--- config.mk ---
export PLATFORM = ihp-sg13g2
export DESIGN_NAME = oa_sparse_encoder_flat
export DESIGN_NICKNAME = d
export VERILOG_FILES = /design/src/rtl/oa_sparse_encoder_if.sv /design/src/rtl/oa_sparse_encoder.sv /design/src/flat_wrapper.sv
export SDC_FILE = /design/constraint.sdc
export NUM_CORES = 1
export LEC_CHECK = 0
export BUFFER_PORTS_ARGS = -buffer_cell sg13g2_buf_2
export CORE_AREA = 20 20 143 146
export CTS_CLUSTER_SIZE = 6
export DETAILED_ROUTE_END_ITERATION = 8
export DIE_AREA = 0 0 163 166
export GPL_ROUTABILITY_DRIVEN = 0
export SLEW_MARGIN = 10
export SYNTH_ARGS = -nofsm -noshare
export SYNTH_HDL_FRONTEND = slang
export SYNTH_SLANG_ARGS = --single-unit
--- constraint.sdc ---
create_clock -name clk -period 1.9 [get_ports clk]
set_input_delay 0.095 -clock clk [delete_from_list [all_inputs] [get_ports clk]]
set_output_delay 0.095 -clock clk [all_outputs]
set_load 0.01 [all_outputs]
--- src/rtl/oa_sparse_encoder_if.sv ---
// Activation-stream, tile-control and oaram-write signals of the sparse encoder.
// The master drives tile control and activations; the slave (encoder) drives oaram writes and status.
interface oa_sparse_encoder_if #(
  parameter int DATA_WIDTH  = 8,
  parameter int INDEX_WIDTH = 4,
  parameter int ADDR_WIDTH  = 10
);
  logic                   start;
  logic [ADDR_WIDTH-1:0]  base_addr;
  logic                   in_valid;
  logic                   in_ready;
  logic [DATA_WIDTH-1:0]  in_value;
  logic                   in_last;
  logic [DATA_WIDTH-1:0]  oaram_value;
  logic [INDEX_WIDTH-1:0] oaram_indices_value;
  logic [ADDR_WIDTH-1:0]  oaram_address;
  logic                   oaram_write_enable;
  logic                   done;
  logic [ADDR_WIDTH:0]    entry_count;
  logic                   overflow;

  modport master (
    output start, base_addr, in_valid, in_value, in_last,
    input  in_ready, oaram_value, oaram_indices_value, oaram_address,
           oaram_write_enable, done, entry_count, overflow
  );

  modport slave (
    input  start, base_addr, in_valid, in_value, in_last,
    output in_ready, oaram_value, oaram_indices_value, oaram_address,
           oaram_write_enable, done, entry_count, overflow
  );
endinterface

--- src/rtl/oa_sparse_encoder.sv ---
// Compresses a dense post-ReLU activation tile into (value, zero-run) pairs
// written to consecutive oaram addresses, with entry count and overflow status.
module oa_sparse_encoder #(
  parameter int DATA_WIDTH  = 8,
  parameter int INDEX_WIDTH = 4,
  parameter int ADDR_WIDTH  = 10,
  parameter int MAX_ENTRIES = 1024
) (
  input  logic                clk,
  input  logic                reset,
  oa_sparse_encoder_if.slave  bus
);

  typedef enum logic [1:0] {
    IDLE   = 2'd0,
    ENCODE = 2'd1,
    DONE   = 2'd2
  } state_t;

  localparam logic [INDEX_WIDTH-1:0] MAX_RUN   = '1;
  localparam logic [ADDR_WIDTH:0]    MAX_COUNT = (ADDR_WIDTH+1)'(MAX_ENTRIES);

  state_t                  state_r;
  state_t                  state_next_s;
  logic [ADDR_WIDTH-1:0]   wptr_r;
  logic [INDEX_WIDTH-1:0]  run_r;
  logic [INDEX_WIDTH-1:0]  run_next_s;
  logic [ADDR_WIDTH:0]     count_r;
  logic                    overflow_r;
  logic [DATA_WIDTH-1:0]   value_r;
  logic [INDEX_WIDTH-1:0]  index_r;
  logic [ADDR_WIDTH-1:0]   addr_r;
  logic                    we_r;
  logic                    done_r;
  logic                    in_ready_s;
  logic                    start_s;
  logic                    accept_s;
  logic                    emit_s;
  logic                    write_s;
  logic                    suppress_s;
  logic                    last_s;

  // Next-state, handshake and emit decision
  always_comb begin
    state_next_s = state_r;
    in_ready_s   = 1'b0;
    start_s      = 1'b0;
    accept_s     = 1'b0;
    emit_s       = 1'b0;
    run_next_s   = run_r;
    case (state_r)
      IDLE: begin
        if (bus.start) begin
          start_s      = 1'b1;
          state_next_s = ENCODE;
        end else begin
          state_next_s = IDLE;
        end
      end
      ENCODE: begin
        in_ready_s = 1'b1;
        accept_s   = bus.in_valid;
        if (bus.in_valid && bus.in_last) begin
          state_next_s = DONE;
        end else begin
          state_next_s = ENCODE;
        end
      end
      DONE: begin
        state_next_s = IDLE;
      end
      default: begin
        state_next_s = IDLE;
      end
    endcase

    // A saturated zero run is written out as a (0, MAX_RUN) entry so the run never wraps
    if (accept_s) begin
      if (bus.in_value != '0) begin
        emit_s     = 1'b1;
        run_next_s = '0;
      end else if (run_r == MAX_RUN) begin
        emit_s     = 1'b1;
        run_next_s = '0;
      end else begin
        run_next_s = run_r + INDEX_WIDTH'(1);
      end
    end else begin
      run_next_s = run_r;
    end

    write_s    = emit_s && (count_r != MAX_COUNT);
    suppress_s = emit_s && (count_r == MAX_COUNT);
    last_s     = accept_s && bus.in_last;
  end

  // State register
  always_ff @(posedge clk or posedge reset) begin
    if (reset) begin
      state_r <= IDLE;
    end else begin
      state_r <= state_next_s;
    end
  end

  // Tile bookkeeping: write pointer, zero run, entry count and sticky overflow
  always_ff @(posedge clk or posedge reset) begin
    if (reset) begin
      wptr_r     <= '0;
      run_r      <= '0;
      count_r    <= '0;
      overflow_r <= 1'b0;
    end else if (start_s) begin
      wptr_r     <= bus.base_addr;
      run_r      <= '0;
      count_r    <= '0;
      overflow_r <= 1'b0;
    end else begin
      run_r <= run_next_s;
      if (write_s) begin
        wptr_r  <= wptr_r + ADDR_WIDTH'(1);
        count_r <= count_r + (ADDR_WIDTH+1)'(1);
      end else begin
        wptr_r  <= wptr_r;
        count_r <= count_r;
      end
      if (suppress_s) begin
        overflow_r <= 1'b1;
      end else begin
        overflow_r <= overflow_r;
      end
    end
  end

  // Registered oaram write port and done strobe
  always_ff @(posedge clk or posedge reset) begin
    if (reset) begin
      value_r <= '0;
      index_r <= '0;
      addr_r  <= '0;
      we_r    <= 1'b0;
      done_r  <= 1'b0;
    end else begin
      we_r   <= write_s;
      done_r <= last_s;
      if (write_s) begin
        value_r <= bus.in_value;
        index_r <= run_r;
        addr_r  <= wptr_r;
      end else begin
        value_r <= value_r;
        index_r <= index_r;
        addr_r  <= addr_r;
      end
    end
  end

  assign bus.in_ready            = in_ready_s;
  assign bus.oaram_value         = value_r;
  assign bus.oaram_indices_value = index_r;
  assign bus.oaram_address       = addr_r;
  assign bus.oaram_write_enable  = we_r;
  assign bus.done                = done_r;
  assign bus.entry_count         = count_r;
  assign bus.overflow            = overflow_r;

endmodule

--- src/flat_wrapper.sv ---
// flat-port wrapper written by rule: the top's interface ports become plain ports
module oa_sparse_encoder_flat 
#(
  parameter int DATA_WIDTH  = 8,
  parameter int INDEX_WIDTH = 4,
  parameter int ADDR_WIDTH  = 10,
  parameter int MAX_ENTRIES = 1024
)
  (clk, reset, bus_start, bus_base_addr, bus_in_valid, bus_in_value, bus_in_last, bus_in_ready, bus_oaram_value, bus_oaram_indices_value, bus_oaram_address, bus_oaram_write_enable, bus_done, bus_entry_count, bus_overflow);
  oa_sparse_encoder_if #(.DATA_WIDTH(DATA_WIDTH), .INDEX_WIDTH(INDEX_WIDTH), .ADDR_WIDTH(ADDR_WIDTH)) bus_i ();
  input  logic clk;
  input  logic reset;
  input wire logic [$bits(bus_i.start)-1:0] bus_start;
  input wire logic [$bits(bus_i.base_addr)-1:0] bus_base_addr;
  input wire logic [$bits(bus_i.in_valid)-1:0] bus_in_valid;
  input wire logic [$bits(bus_i.in_value)-1:0] bus_in_value;
  input wire logic [$bits(bus_i.in_last)-1:0] bus_in_last;
  output wire logic [$bits(bus_i.in_ready)-1:0] bus_in_ready;
  output wire logic [$bits(bus_i.oaram_value)-1:0] bus_oaram_value;
  output wire logic [$bits(bus_i.oaram_indices_value)-1:0] bus_oaram_indices_value;
  output wire logic [$bits(bus_i.oaram_address)-1:0] bus_oaram_address;
  output wire logic [$bits(bus_i.oaram_write_enable)-1:0] bus_oaram_write_enable;
  output wire logic [$bits(bus_i.done)-1:0] bus_done;
  output wire logic [$bits(bus_i.entry_count)-1:0] bus_entry_count;
  output wire logic [$bits(bus_i.overflow)-1:0] bus_overflow;
  assign bus_i.start = bus_start;
  assign bus_i.base_addr = bus_base_addr;
  assign bus_i.in_valid = bus_in_valid;
  assign bus_i.in_value = bus_in_value;
  assign bus_i.in_last = bus_in_last;
  assign bus_in_ready = bus_i.in_ready;
  assign bus_oaram_value = bus_i.oaram_value;
  assign bus_oaram_indices_value = bus_i.oaram_indices_value;
  assign bus_oaram_address = bus_i.oaram_address;
  assign bus_oaram_write_enable = bus_i.oaram_write_enable;
  assign bus_done = bus_i.done;
  assign bus_entry_count = bus_i.entry_count;
  assign bus_overflow = bus_i.overflow;
  oa_sparse_encoder #(.DATA_WIDTH(DATA_WIDTH), .INDEX_WIDTH(INDEX_WIDTH), .ADDR_WIDTH(ADDR_WIDTH), .MAX_ENTRIES(MAX_ENTRIES)) u_core (.clk(clk), .reset(reset), .bus(bus_i));
endmodule
* Word level (Yosys, flattened, before mapping)
Cells that the tools add are included.
Storage, ports and cells: bits in registers 52, bits in latches 0, RAM bits 0, memory bits (read-only) 0, input bits 23, word-level logic and storage cells 46, memories kept 0
Operators by class: add/sub/neg operators 3, multipliers 0, divide/modulo/power cells 0, $lt $le $gt $ge 0, equality and inequality tests 4, shifts and indexed selects 0, muxes and demuxes 20, bitwise logic cells 0, reduce and logical (&&, ||, !) cells 9
Operator list (count):
- $mux 11 | 2
- $mux 10 | 2
- $mux 4 | 4
- $add 11x1->11 const B | 1
- $eq 11x11->1 const B | 1
- $ne 11x11->1 const B | 1
- $add 10x1->10 const B | 1
- $mux 1 | 10
- $reduce_bool 8->1 | 1
- $reduce_bool 2->1 | 3
- $add 4x1->4 const B | 1
- $eq 4x4->1 const B | 1
- $logic_and 1x1->1 | 4
- $pmux 2 s2 | 1
- $eq 2x1->1 const B | 1
- $logic_not 2->1 | 1
- $mux 2 | 1

* Logic depth before layout (Yosys ltp)
Gate-level depths: netlist (run 1).
depth after elaboration 7, mapped depth 9, mapped depth without buffers 6

* Least setup slack after synthesis (run 1)
No wires, ideal clock.
path type reg2reg, start reg u_core.count_r[0] (netlist: u_core.bus.entry_count[0]), end reg u_core.wptr_r[3], library setup time 0.138 ns, arrival 0.997 ns, required time 1.762 ns, setup slack 0.765 ns, stages on the path, launching flop included 9, buffers on the path 3, clock period less this slack 1.135 ns, cells stage by stage dfrbpq_1 > nor4_2 > nand4_1 > buf_2 > nand3_1 > buf_8 > inv_8 > buf_8 > a221oi_1
On the way: cells in the longest elaborated chain, start to end 3
RTL lines:
- start: declaration | line oa_sparse_encoder.sv:28 | logic [ADDR_WIDTH:0] count_r;
- start signal: assignment | line oa_sparse_encoder.sv:122 | count_r <= count_r + (ADDR_WIDTH+1)'(1);
- start signal: assignment | line oa_sparse_encoder.sv:125 | count_r <= count_r;
- $ne 11x11->1 | line oa_sparse_encoder.sv:92 | write_s = emit_s && (count_r != MAX_COUNT);
- $logic_and 1x1->1 | line oa_sparse_encoder.sv:92
- via u_core.write_s | line oa_sparse_encoder.sv:39 | logic write_s;
- $reduce_bool 2->1 (no line)
- end signal: assignment | line oa_sparse_encoder.sv:114 | wptr_r <= bus.base_addr;
- end signal: assignment | line oa_sparse_encoder.sv:121 | wptr_r <= wptr_r + ADDR_WIDTH'(1);
- end signal: assignment | line oa_sparse_encoder.sv:124 | wptr_r <= wptr_r;
- end: declaration | line oa_sparse_encoder.sv:25 | logic [ADDR_WIDTH-1:0] wptr_r;
The timed path passes the listed nets, and every way through them passes these cells. A chain may end at the register's enable or synchronous reset.

* Worst setup path after layout (run 1)
start reg u_core.count_r[1] (netlist: u_core.bus.entry_count[1]), end reg u_core.value_r[5] (netlist: u_core.bus.oaram_value[5])
On the way: cells in the longest elaborated chain, start to end 2
RTL lines:
- $ne 11x11->1 | line oa_sparse_encoder.sv:92
- $logic_and 1x1->1 | line oa_sparse_encoder.sv:92
- end signal: assignment | line oa_sparse_encoder.sv:147 | value_r <= bus.in_value;
- end signal: assignment | line oa_sparse_encoder.sv:151 | value_r <= value_r;
- end: declaration | line oa_sparse_encoder.sv:30 | logic [DATA_WIDTH-1:0] value_r;
No other way between the ends.

==> implementation parameters, run 1 <==
Parameter                              Value

Synthesis
  Synth Instances ... approximately 230
  Yosys cell types ... 30
  Yosys warnings ... 1
  Sequential fraction of the synthesis area ... 56.4%
  Area of the mapped netlist ... roughly 4400 sq um
  Synthesized netlist net count ... 250
  Number of synthesized register bits ... between 50 and 60
  Avg Inst Size Synth ... 19.5 sq um
  Main area contributors after synthesis ... sg13g2_dfrbpq_1 56%, sg13g2_mux2_1 7.8%, sg13g2_o21ai_1 3.7%
  Dominant cell type by area after synthesis ... sg13g2_dfrbpq_1
  Fraction of post-synthesis cell area in the top cell type by area ... between 50% and 60%

Cells and area
  Top library cells by usage in the layout, fill and taps aside ... 60 x sg13g2_buf_2, 51 x sg13g2_dfrbpq_1, 24 x sg13g2_buf_1
  Commonest non-fill, non-tap cell in the layout ... sg13g2_buf_2
  Layout Nets ... ~330
  Synth-to-layout area growth ... 15.8%
  Share of cells above drive strength 1 ... between 20% and 30%
  Antenna diode count ... 0
  Fillcell total ... 964

Setup path
  Cell family with the largest share of critical-path delay ... simple AND/OR/NAND/NOR gates
  Top fanout value on the critical path ... 8
  Data arrival time of the worst path ... 1.64 ns
  Sort of element at the end of the critical path ... register
  Highest cell delay on the worst timing path ... ~0.25 ns
  Critical path cell sequence ... nor4_2 > nand4_1 > nand3_1 > buf_1 > buf_2 > mux2_1
  Category of the worst setup path launch point ... register
  Critical path's slowest cell ... sg13g2_dfrbpq_1
  Worst Setup Path Type ... reg -> reg
  Critical Path RT ... between 2 and 2.5 ns
  Bufs and invs on worst path ... 2

Clocking
  Clk root buf ... sg13g2_buf_4
  Clock tree from TritonCTS ... done
  Register clock-pin slew on the reported worst setup and hold paths ... 0.05 ns
  Later-pin clock latency in the skew report ... about 0.24 ns
  Cts hold-fix bufs ... 0
  Max Root-Sink Buffers ... 2
  Buffers inserted during post-CTS setup optimization ... 0
  CTS sink cnt ... between 50 and 60
  Number of levels the H-tree was split into ... 3
  Number of gates resized after cts ... 0
  TritonCTS Buffers ... 9

Place
  Half-perimeter wire length after detailed placement ... between 7000 and 8000 microns
  Pre-CTS setup slack ... 0.341 ns
  Number of buffers added on ports ... roughly 60

STA
  Fin crit share ... between 70% and 80%
  Number of max-fanout violations in the final report ... 0
  Worst slack on hold paths ... between 0.02 and 0.025 ns
  Final setup vio count ... 0
  RSZ-0062 raised after global routing ... false
  Highest attainable clock frequency ... around 660 MHz
  Post-Route Setup TNS ... 0 ns
  Final Critical Period ... 1.52 ns
  Max Transition Viols Final ... 0
  Slew at the pin closest to its max-slew limit ... 0.420 ns
  Setup slack after layout ... 0.380 ns
  Hold Fails Final Rpt ... 0
  Slew HR ... between 80 and 90%
  Post-route clock skew ... ~0.0073 ns

Drt
  # DRC ... 0
  Detailed Route WL ... 8770 microns
  WL Metal3 ... 4150 microns
  Routed length on Metal4 ... 128 microns
  Routed wire length per instance ... around 28 microns
  Number of antenna-violating nets in the routed design ... 0
  Number of DRC markers in iteration 0 ... just over 90
  Average vias per placed instance ... 6.04
  Vias after detailed routing ... 1892
  Number of search-and-repair iterations in the first detailed-routing pass ... 4
  Metal2 routed wirelength after detailed routing ... 4490 microns

Pwr
  Switching fraction of total power ... about 23%
  Worst IR drop on VDD ... slightly above 8000 uV
  Sequential fraction of design power ... 63.1%
  Internal power consumption ... approximately 0.0025 W
  Leak ... roughly 630 nW
  Portion of total power attributed to the clock network ... between 10% and 20%
  Combinational Power Share ... between 20% and 30%
  Pwr per Cell Area ... approximately 630 nW/um^2
  Switching power total ... ~0.00075 W

Min path
  Worst hold path class ... in -> reg

Die
  Total die area ... between 20000 and 30000 sq um
  Number of cell rows ... 32
  Std-Cell Core Area ... between 10000 and 15000 sq um
  Initial core utilization ... 29.9%
  Vertical die dimension ... approximately 170 microns
  Horizontal extent of the die ... around 160 microns
  Boundary Pins ... 60
  Tap cell instance count ... 0

GRT
  Remaining global-route overflow ... 0
  Global-route usage over all layers ... ~4.5%
  First-pass GRT wire length ... about 14000 microns
  Number of antenna violations at the first check in global routing ... 0
  Pin count of the biggest net entering global routing ... 9
  Via count of the first global-routing pass ... 2039

Run status
  Outcome ... completed

Job
  Max-cap violations ... 0
## per-stage QoR
step / utilization, % / cells / area [sq um] / power (W)
after global routing: 34.7 / 313 / 5130 / 0.00339
final: 34.7 / 313 / 5130 / 0.00323
after CTS: 34.7 / 313 / 5130 / 0.00326
after detailed placement: 33.6 / 299 / 4980 / 0.00285
after global placement: 33.6 / 299 / 4980 / 0.00284
after floorplan: - / 227 / 4430 / 0.00256
## Yosys cell counts
cell	number
sg13g2_a21o_1	1
sg13g2_a21oi_1	9
sg13g2_a221oi_1	3
sg13g2_a22oi_1	3
sg13g2_and2_1	5
sg13g2_and3_1	2
sg13g2_and4_1	3
sg13g2_buf_1	4
sg13g2_buf_2	3
sg13g2_buf_8	5
sg13g2_dfrbpq_1	51
sg13g2_inv_1	11
sg13g2_inv_8	1
sg13g2_mux2_1	19
sg13g2_nand2_1	17
sg13g2_nand2b_1	2
sg13g2_nand3_1	11
sg13g2_nand3b_1	1
sg13g2_nand4_1	13
sg13g2_nor2_1	14
sg13g2_nor2b_1	7
sg13g2_nor2b_2	1
sg13g2_nor3_1	4
sg13g2_nor4_1	1
sg13g2_nor4_2	2
sg13g2_o21ai_1	18
sg13g2_or3_1	5
sg13g2_or4_1	1
sg13g2_xnor2_1	2
sg13g2_xor2_1	8
## sequential cells by signal, summed over array words and instances (netlist names), 4 cells and up
signal                          cells
u_core.wptr_r                      10
u_core.bus.oaram_address           10
u_core.run_r                        4
u_core.bus.oaram_indices_value      4
u_core.bus.entry_count             11
u_core.bus.oaram_value              8
## routing by layer
layer   track usage [%]  part of all wire (%)  vias up
Metal4                0                   1.5        0
Metal5                0                     0        -
Metal3             7.53                    47       25
Metal2             10.8                    51      856
Metal1                -                     -     1011
## final cells by class
cell class | count | area, sq um | share of cell area (%)
multi-input combinational | 152 | 1680 | 32.7
timing repair buffer | 84 | 719 | 14.0
clock buffer | 9 | 131 | 2.55
inverter | 12 | 78.0 | 1.52
sequential | 51 | 2500 | 48.7
clock inverter | 5 | 27.2 | 0.530
## kinds of logic after synthesis
| group | after synthesis | share of synthesized area [%] |
|---|---|---|
| AOI/OAI and AO/OA | 34 | 7.53 |
| xor gates and xnor gates | 10 | 3.28 |
| DFF | 51 | 56.4 |
| and+or+nand+nor | 89 | 19.3 |
| buffers and inverters | 24 | 5.69 |
| muxes | 19 | 7.78 |
## final timing paths
check	start	end	slack [ns]	depth (start not counted)
setup / recovery	u_core.bus.entry_count[1]$_DFFE_PP0P_	u_core.bus.oaram_value[5]$_DFFE_PP0P_	0.38	6
hold / removal	bus_in_last	u_core.bus.done$_DFF_PP0_	0.02	2
setup reg to reg	u_core.bus.entry_count[1]$_DFFE_PP0P_	u_core.bus.oaram_value[5]$_DFFE_PP0P_	0.38	6
hold reg to reg	u_core.bus.oaram_indices_value[3]$_DFFE_PP0P_	u_core.bus.oaram_indices_value[3]$_DFFE_PP0P_	0.29	2
max in group asynchronous	reset	u_core.bus.entry_count[10]$_DFFE_PP0P_	1.29	4
min in group asynchronous	reset	u_core.wptr_r[8]$_DFFE_PP0P_	0.28	3
## power groups by stage
stage	clock network [W]	logic, W	registers [W]
6_report	0.000413	0.000776	0.00204
5_1_grt	0.000463	0.000860	0.00207
4_1_cts	0.000424	0.000796	0.00204
3_5_place_dp	0	0.000791	0.00206
3_3_place_gp	0	0.000783	0.00205
2_1_floorplan	0	0.000488	0.00207
Note: power is estimated with default switching activity, not from simulation.
==> inputs of run 2 (changes only) <==
==> constraint.sdc (replaced) <==
create_clock -name clk -period 1.5 [get_ports clk]
set_input_delay 0.075 -clock clk [delete_from_list [all_inputs] [get_ports clk]]
set_output_delay 0.075 -clock clk [all_outputs]
set_load 0.01 [all_outputs]
==> run 2 against run 1 <==
  * Non-clock buffer count up 13
  * Clock power up 30%
  * Count of clock-buffer cells in the layout unchanged
  * Combinational power up 33%
  * Fmax up 8.7%
  * Clock skew down 0.0016 ns
  * Sequential power up 26%
  * Cell count up 4.2%
  * Global-route usage about the same
  * First-iteration DRC count down 53%
  * Critical endpoint is now u_core.bus.entry_count[6]$_DFFE_PP0P_
  * Largest cell class unchanged
  * Largest power group unchanged
==> implementation parameters, run 2 (synthesis gave the netlist of run 1 again) <==
Parameter                              Value

STA
  Slew at the pin closest to its max-slew limit ... 0.358 ns (-0.0618 ns)
  Max Transition Viols Final ... 0 (unchanged)
  Final setup vio count ... 0 (unchanged)
  Post-route clock skew ... 0.00572 ns (-0.00157 ns)
  Worst slack on hold paths ... 0.00821 ns (-0.0126 ns)
  Highest attainable clock frequency ... 715 MHz (+8.7%)
  Hold Fails Final Rpt ... 0 (unchanged)
  Final Critical Period ... 1.40 ns (-0.121 ns)
  Number of max-fanout violations in the final report ... 0 (unchanged)
  RSZ-0062 raised after global routing ... false
  Post-Route Setup TNS ... 0 ns (unchanged)
  Fin crit share ... 93.2% (+13 points)
  Slew HR ... 85.7% (+2.5 points)

Drt
  Vias after detailed routing ... 1947 (+2.9%)
  Number of DRC markers in iteration 0 ... 44 (-53%)
  Detailed Route WL ... 8830 microns (+0.68%)
  Routed wire length per instance ... 27.1 microns (-3.3%)
  # DRC ... 0 (unchanged)
  Number of antenna-violating nets in the routed design ... 0 (unchanged)
  Average vias per placed instance ... 5.97 (-1.2%)
  Number of search-and-repair iterations in the first detailed-routing pass ... 4 (unchanged)

Setup path
  Worst Setup Path Type ... reg -> reg
  Top fanout value on the critical path ... 7 (-1)
  Data arrival time of the worst path ... 1.51 ns (-0.13 ns)
  Critical Path RT ... 1.61 ns (-0.41 ns)
  Category of the worst setup path launch point ... register
  Sort of element at the end of the critical path ... register

Cells and area
  Commonest non-fill, non-tap cell in the layout ... sg13g2_buf_2
  Top library cells by usage in the layout, fill and taps aside ... 63 x sg13g2_buf_2, 51 x sg13g2_dfrbpq_1, 27 x sg13g2_buf_1
  Number of flip-flops under the largest register name ... 11 (unchanged)
  Synth-to-layout area growth ... 19.9%
  Antenna diode count ... 0 (unchanged)
  Fillcell total ... 962 (-0.21%)
  Multi-input combinational cell area ... 1680 sq um (unchanged)
  Sequential cell area ... 2500 sq um (unchanged)
  Layout Nets ... 346 (+3.9%)
  Share of cells above drive strength 1 ... 23.9% (+0.60 points)

Die
  Vertical die dimension ... 166 microns (unchanged)
  Horizontal extent of the die ... 163 microns (unchanged)
  Initial core utilization ... 29.9% (unchanged)
  Number of cell rows ... 32 (unchanged)
  Boundary Pins ... 60 (unchanged)
  Total die area ... 27100 sq um (unchanged)
  Std-Cell Core Area ... 14800 sq um (unchanged)
  Tap cell instance count ... 0 (unchanged)

Place
  Number of buffers added on ports ... 59 (unchanged)
  Half-perimeter wire length after detailed placement ... 7130 microns (+1.0%)

Pwr
  Pwr per Cell Area ... 779 nW/um^2 (+24%)
  Worst IR drop on VDD ... 7990 uV (-3.6%)
  Leak ... 618 nW (-1.2%)

Clocking
  Register clock-pin slew on the reported worst setup and hold paths ... 0.05 ns (about the same)
  Clock tree from TritonCTS ... done
  TritonCTS Buffers ... 9 (unchanged)
  Number of levels the H-tree was split into ... 3 (unchanged)
  Later-pin clock latency in the skew report ... 0.24 ns (about the same)
  CTS sink cnt ... 51 (unchanged)
  Clk root buf ... sg13g2_buf_4
  Max Root-Sink Buffers ... 2 (unchanged)

GRT
  Via count of the first global-routing pass ... 2074 (+1.7%)
  Remaining global-route overflow ... 0 (unchanged)
  Pin count of the biggest net entering global routing ... 9 (unchanged)
  Global-route usage over all layers ... 4.54% (+0.044 points)
  First-pass GRT wire length ... 13600 microns (+0.96%)
  Number of antenna violations at the first check in global routing ... 0 (unchanged)

Job
  Max-cap violations ... 0 (unchanged)

Min path
  Worst hold path class ... in -> reg

Run status
  Outcome ... completed
-- run 2: cell count changes in the layout (fill, tap and decap cells not counted) --
| cell | change |
|---|---|
| sg13g2_buf_1 | +3 |
| sg13g2_buf_2 | +3 |
| sg13g2_buf_8 | +2 |
| sg13g2_dlygate4sd3_1 | +5 |
-- run 2: routing by layer --
metal | vias up | part of all wire (%) | GRT usage, % | wire (microns)
Metal5 | - | 0 | 0 | 0
Metal4 | 0 | 1.4 | 0 | 123
Metal3 | 32 | 48 | 7.75 | 4280
Metal2 | 875 | 50 | 10.7 | 4430
Metal1 | 1040 | - | - | -
-- run 2: layout make-up --
type	instances	area share, %
Inverter	12	1.47
Timing Repair Buffer	97	16.9
Clock buffer	9	2.46
Sequential cell	51	47.0
Multi-Input combinational cell	152	31.6
Clock inverter	5	0.512
-- run 2: final timing paths --
check	end	start	cells after the start	slack (ns)
worst max-delay path	u_core.bus.entry_count[6]$_DFFE_PP0P_	u_core.run_r[0]$_DFFE_PP0P_	6	0.10
worst min-delay path	u_core.wptr_r[2]$_DFFE_PP0P_	bus_base_addr[2]	3	0.008
worst max register to register	u_core.bus.entry_count[6]$_DFFE_PP0P_	u_core.run_r[0]$_DFFE_PP0P_	6	0.10
worst min register to register	u_core.bus.oaram_indices_value[2]$_DFFE_PP0P_	u_core.bus.oaram_indices_value[2]$_DFFE_PP0P_	2	0.29
max in group asynchronous	u_core.bus.oaram_value[1]$_DFFE_PP0P_	reset	4	0.92
min in group asynchronous	u_core.run_r[0]$_DFFE_PP0P_	reset	2	0.19
-- run 2: critical path, stage by stage, from the launching register on --
cell and delay (ns):
sg13g2_dfrbpq_1 0.25, sg13g2_nand4_1 0.11, sg13g2_nand3_1 0.09, sg13g2_buf_1 0.17, sg13g2_nand4_1 0.36, sg13g2_or3_1 0.23, sg13g2_a21oi_1 0.07
-- run 2: power by group --
group | switching (W) | total, W | internal (W)
Combinational | 0.000482 | 0.00103 | 0.000546
Clock | 0.000304 | 0.000536 | 0.000231
Sequential | 0.000181 | 0.00257 | 0.00239
Total | 0.000967 | 0.00414 | 0.00317
-- run 2: what timing repair did --
item	4_1_cts	5_1_grt
setup buffers	0	0
hold buffers	5	0
gates resized for setup	0	1
setup endpoints to repair	0	1
endpoints found under the hold margin	5	0
-- run 2: stage by stage --
step | worst slack, ns | instance area [sq um] | util, % | power [W] | std cells
finish | 0.101 | 5310 | 35.9 | 0.00414 | 326
global route | 0.00364 | 5310 | 35.9 | 0.00434 | 326
floorplan | 0.325 | 4430 | - | 0.00324 | 227
detailed placement | 0.119 | 5070 | 34.2 | 0.00365 | 307
global placement | 0.124 | 5070 | 34.2 | 0.00363 | 307
CTS | 0.104 | 5310 | 35.9 | 0.00418 | 326
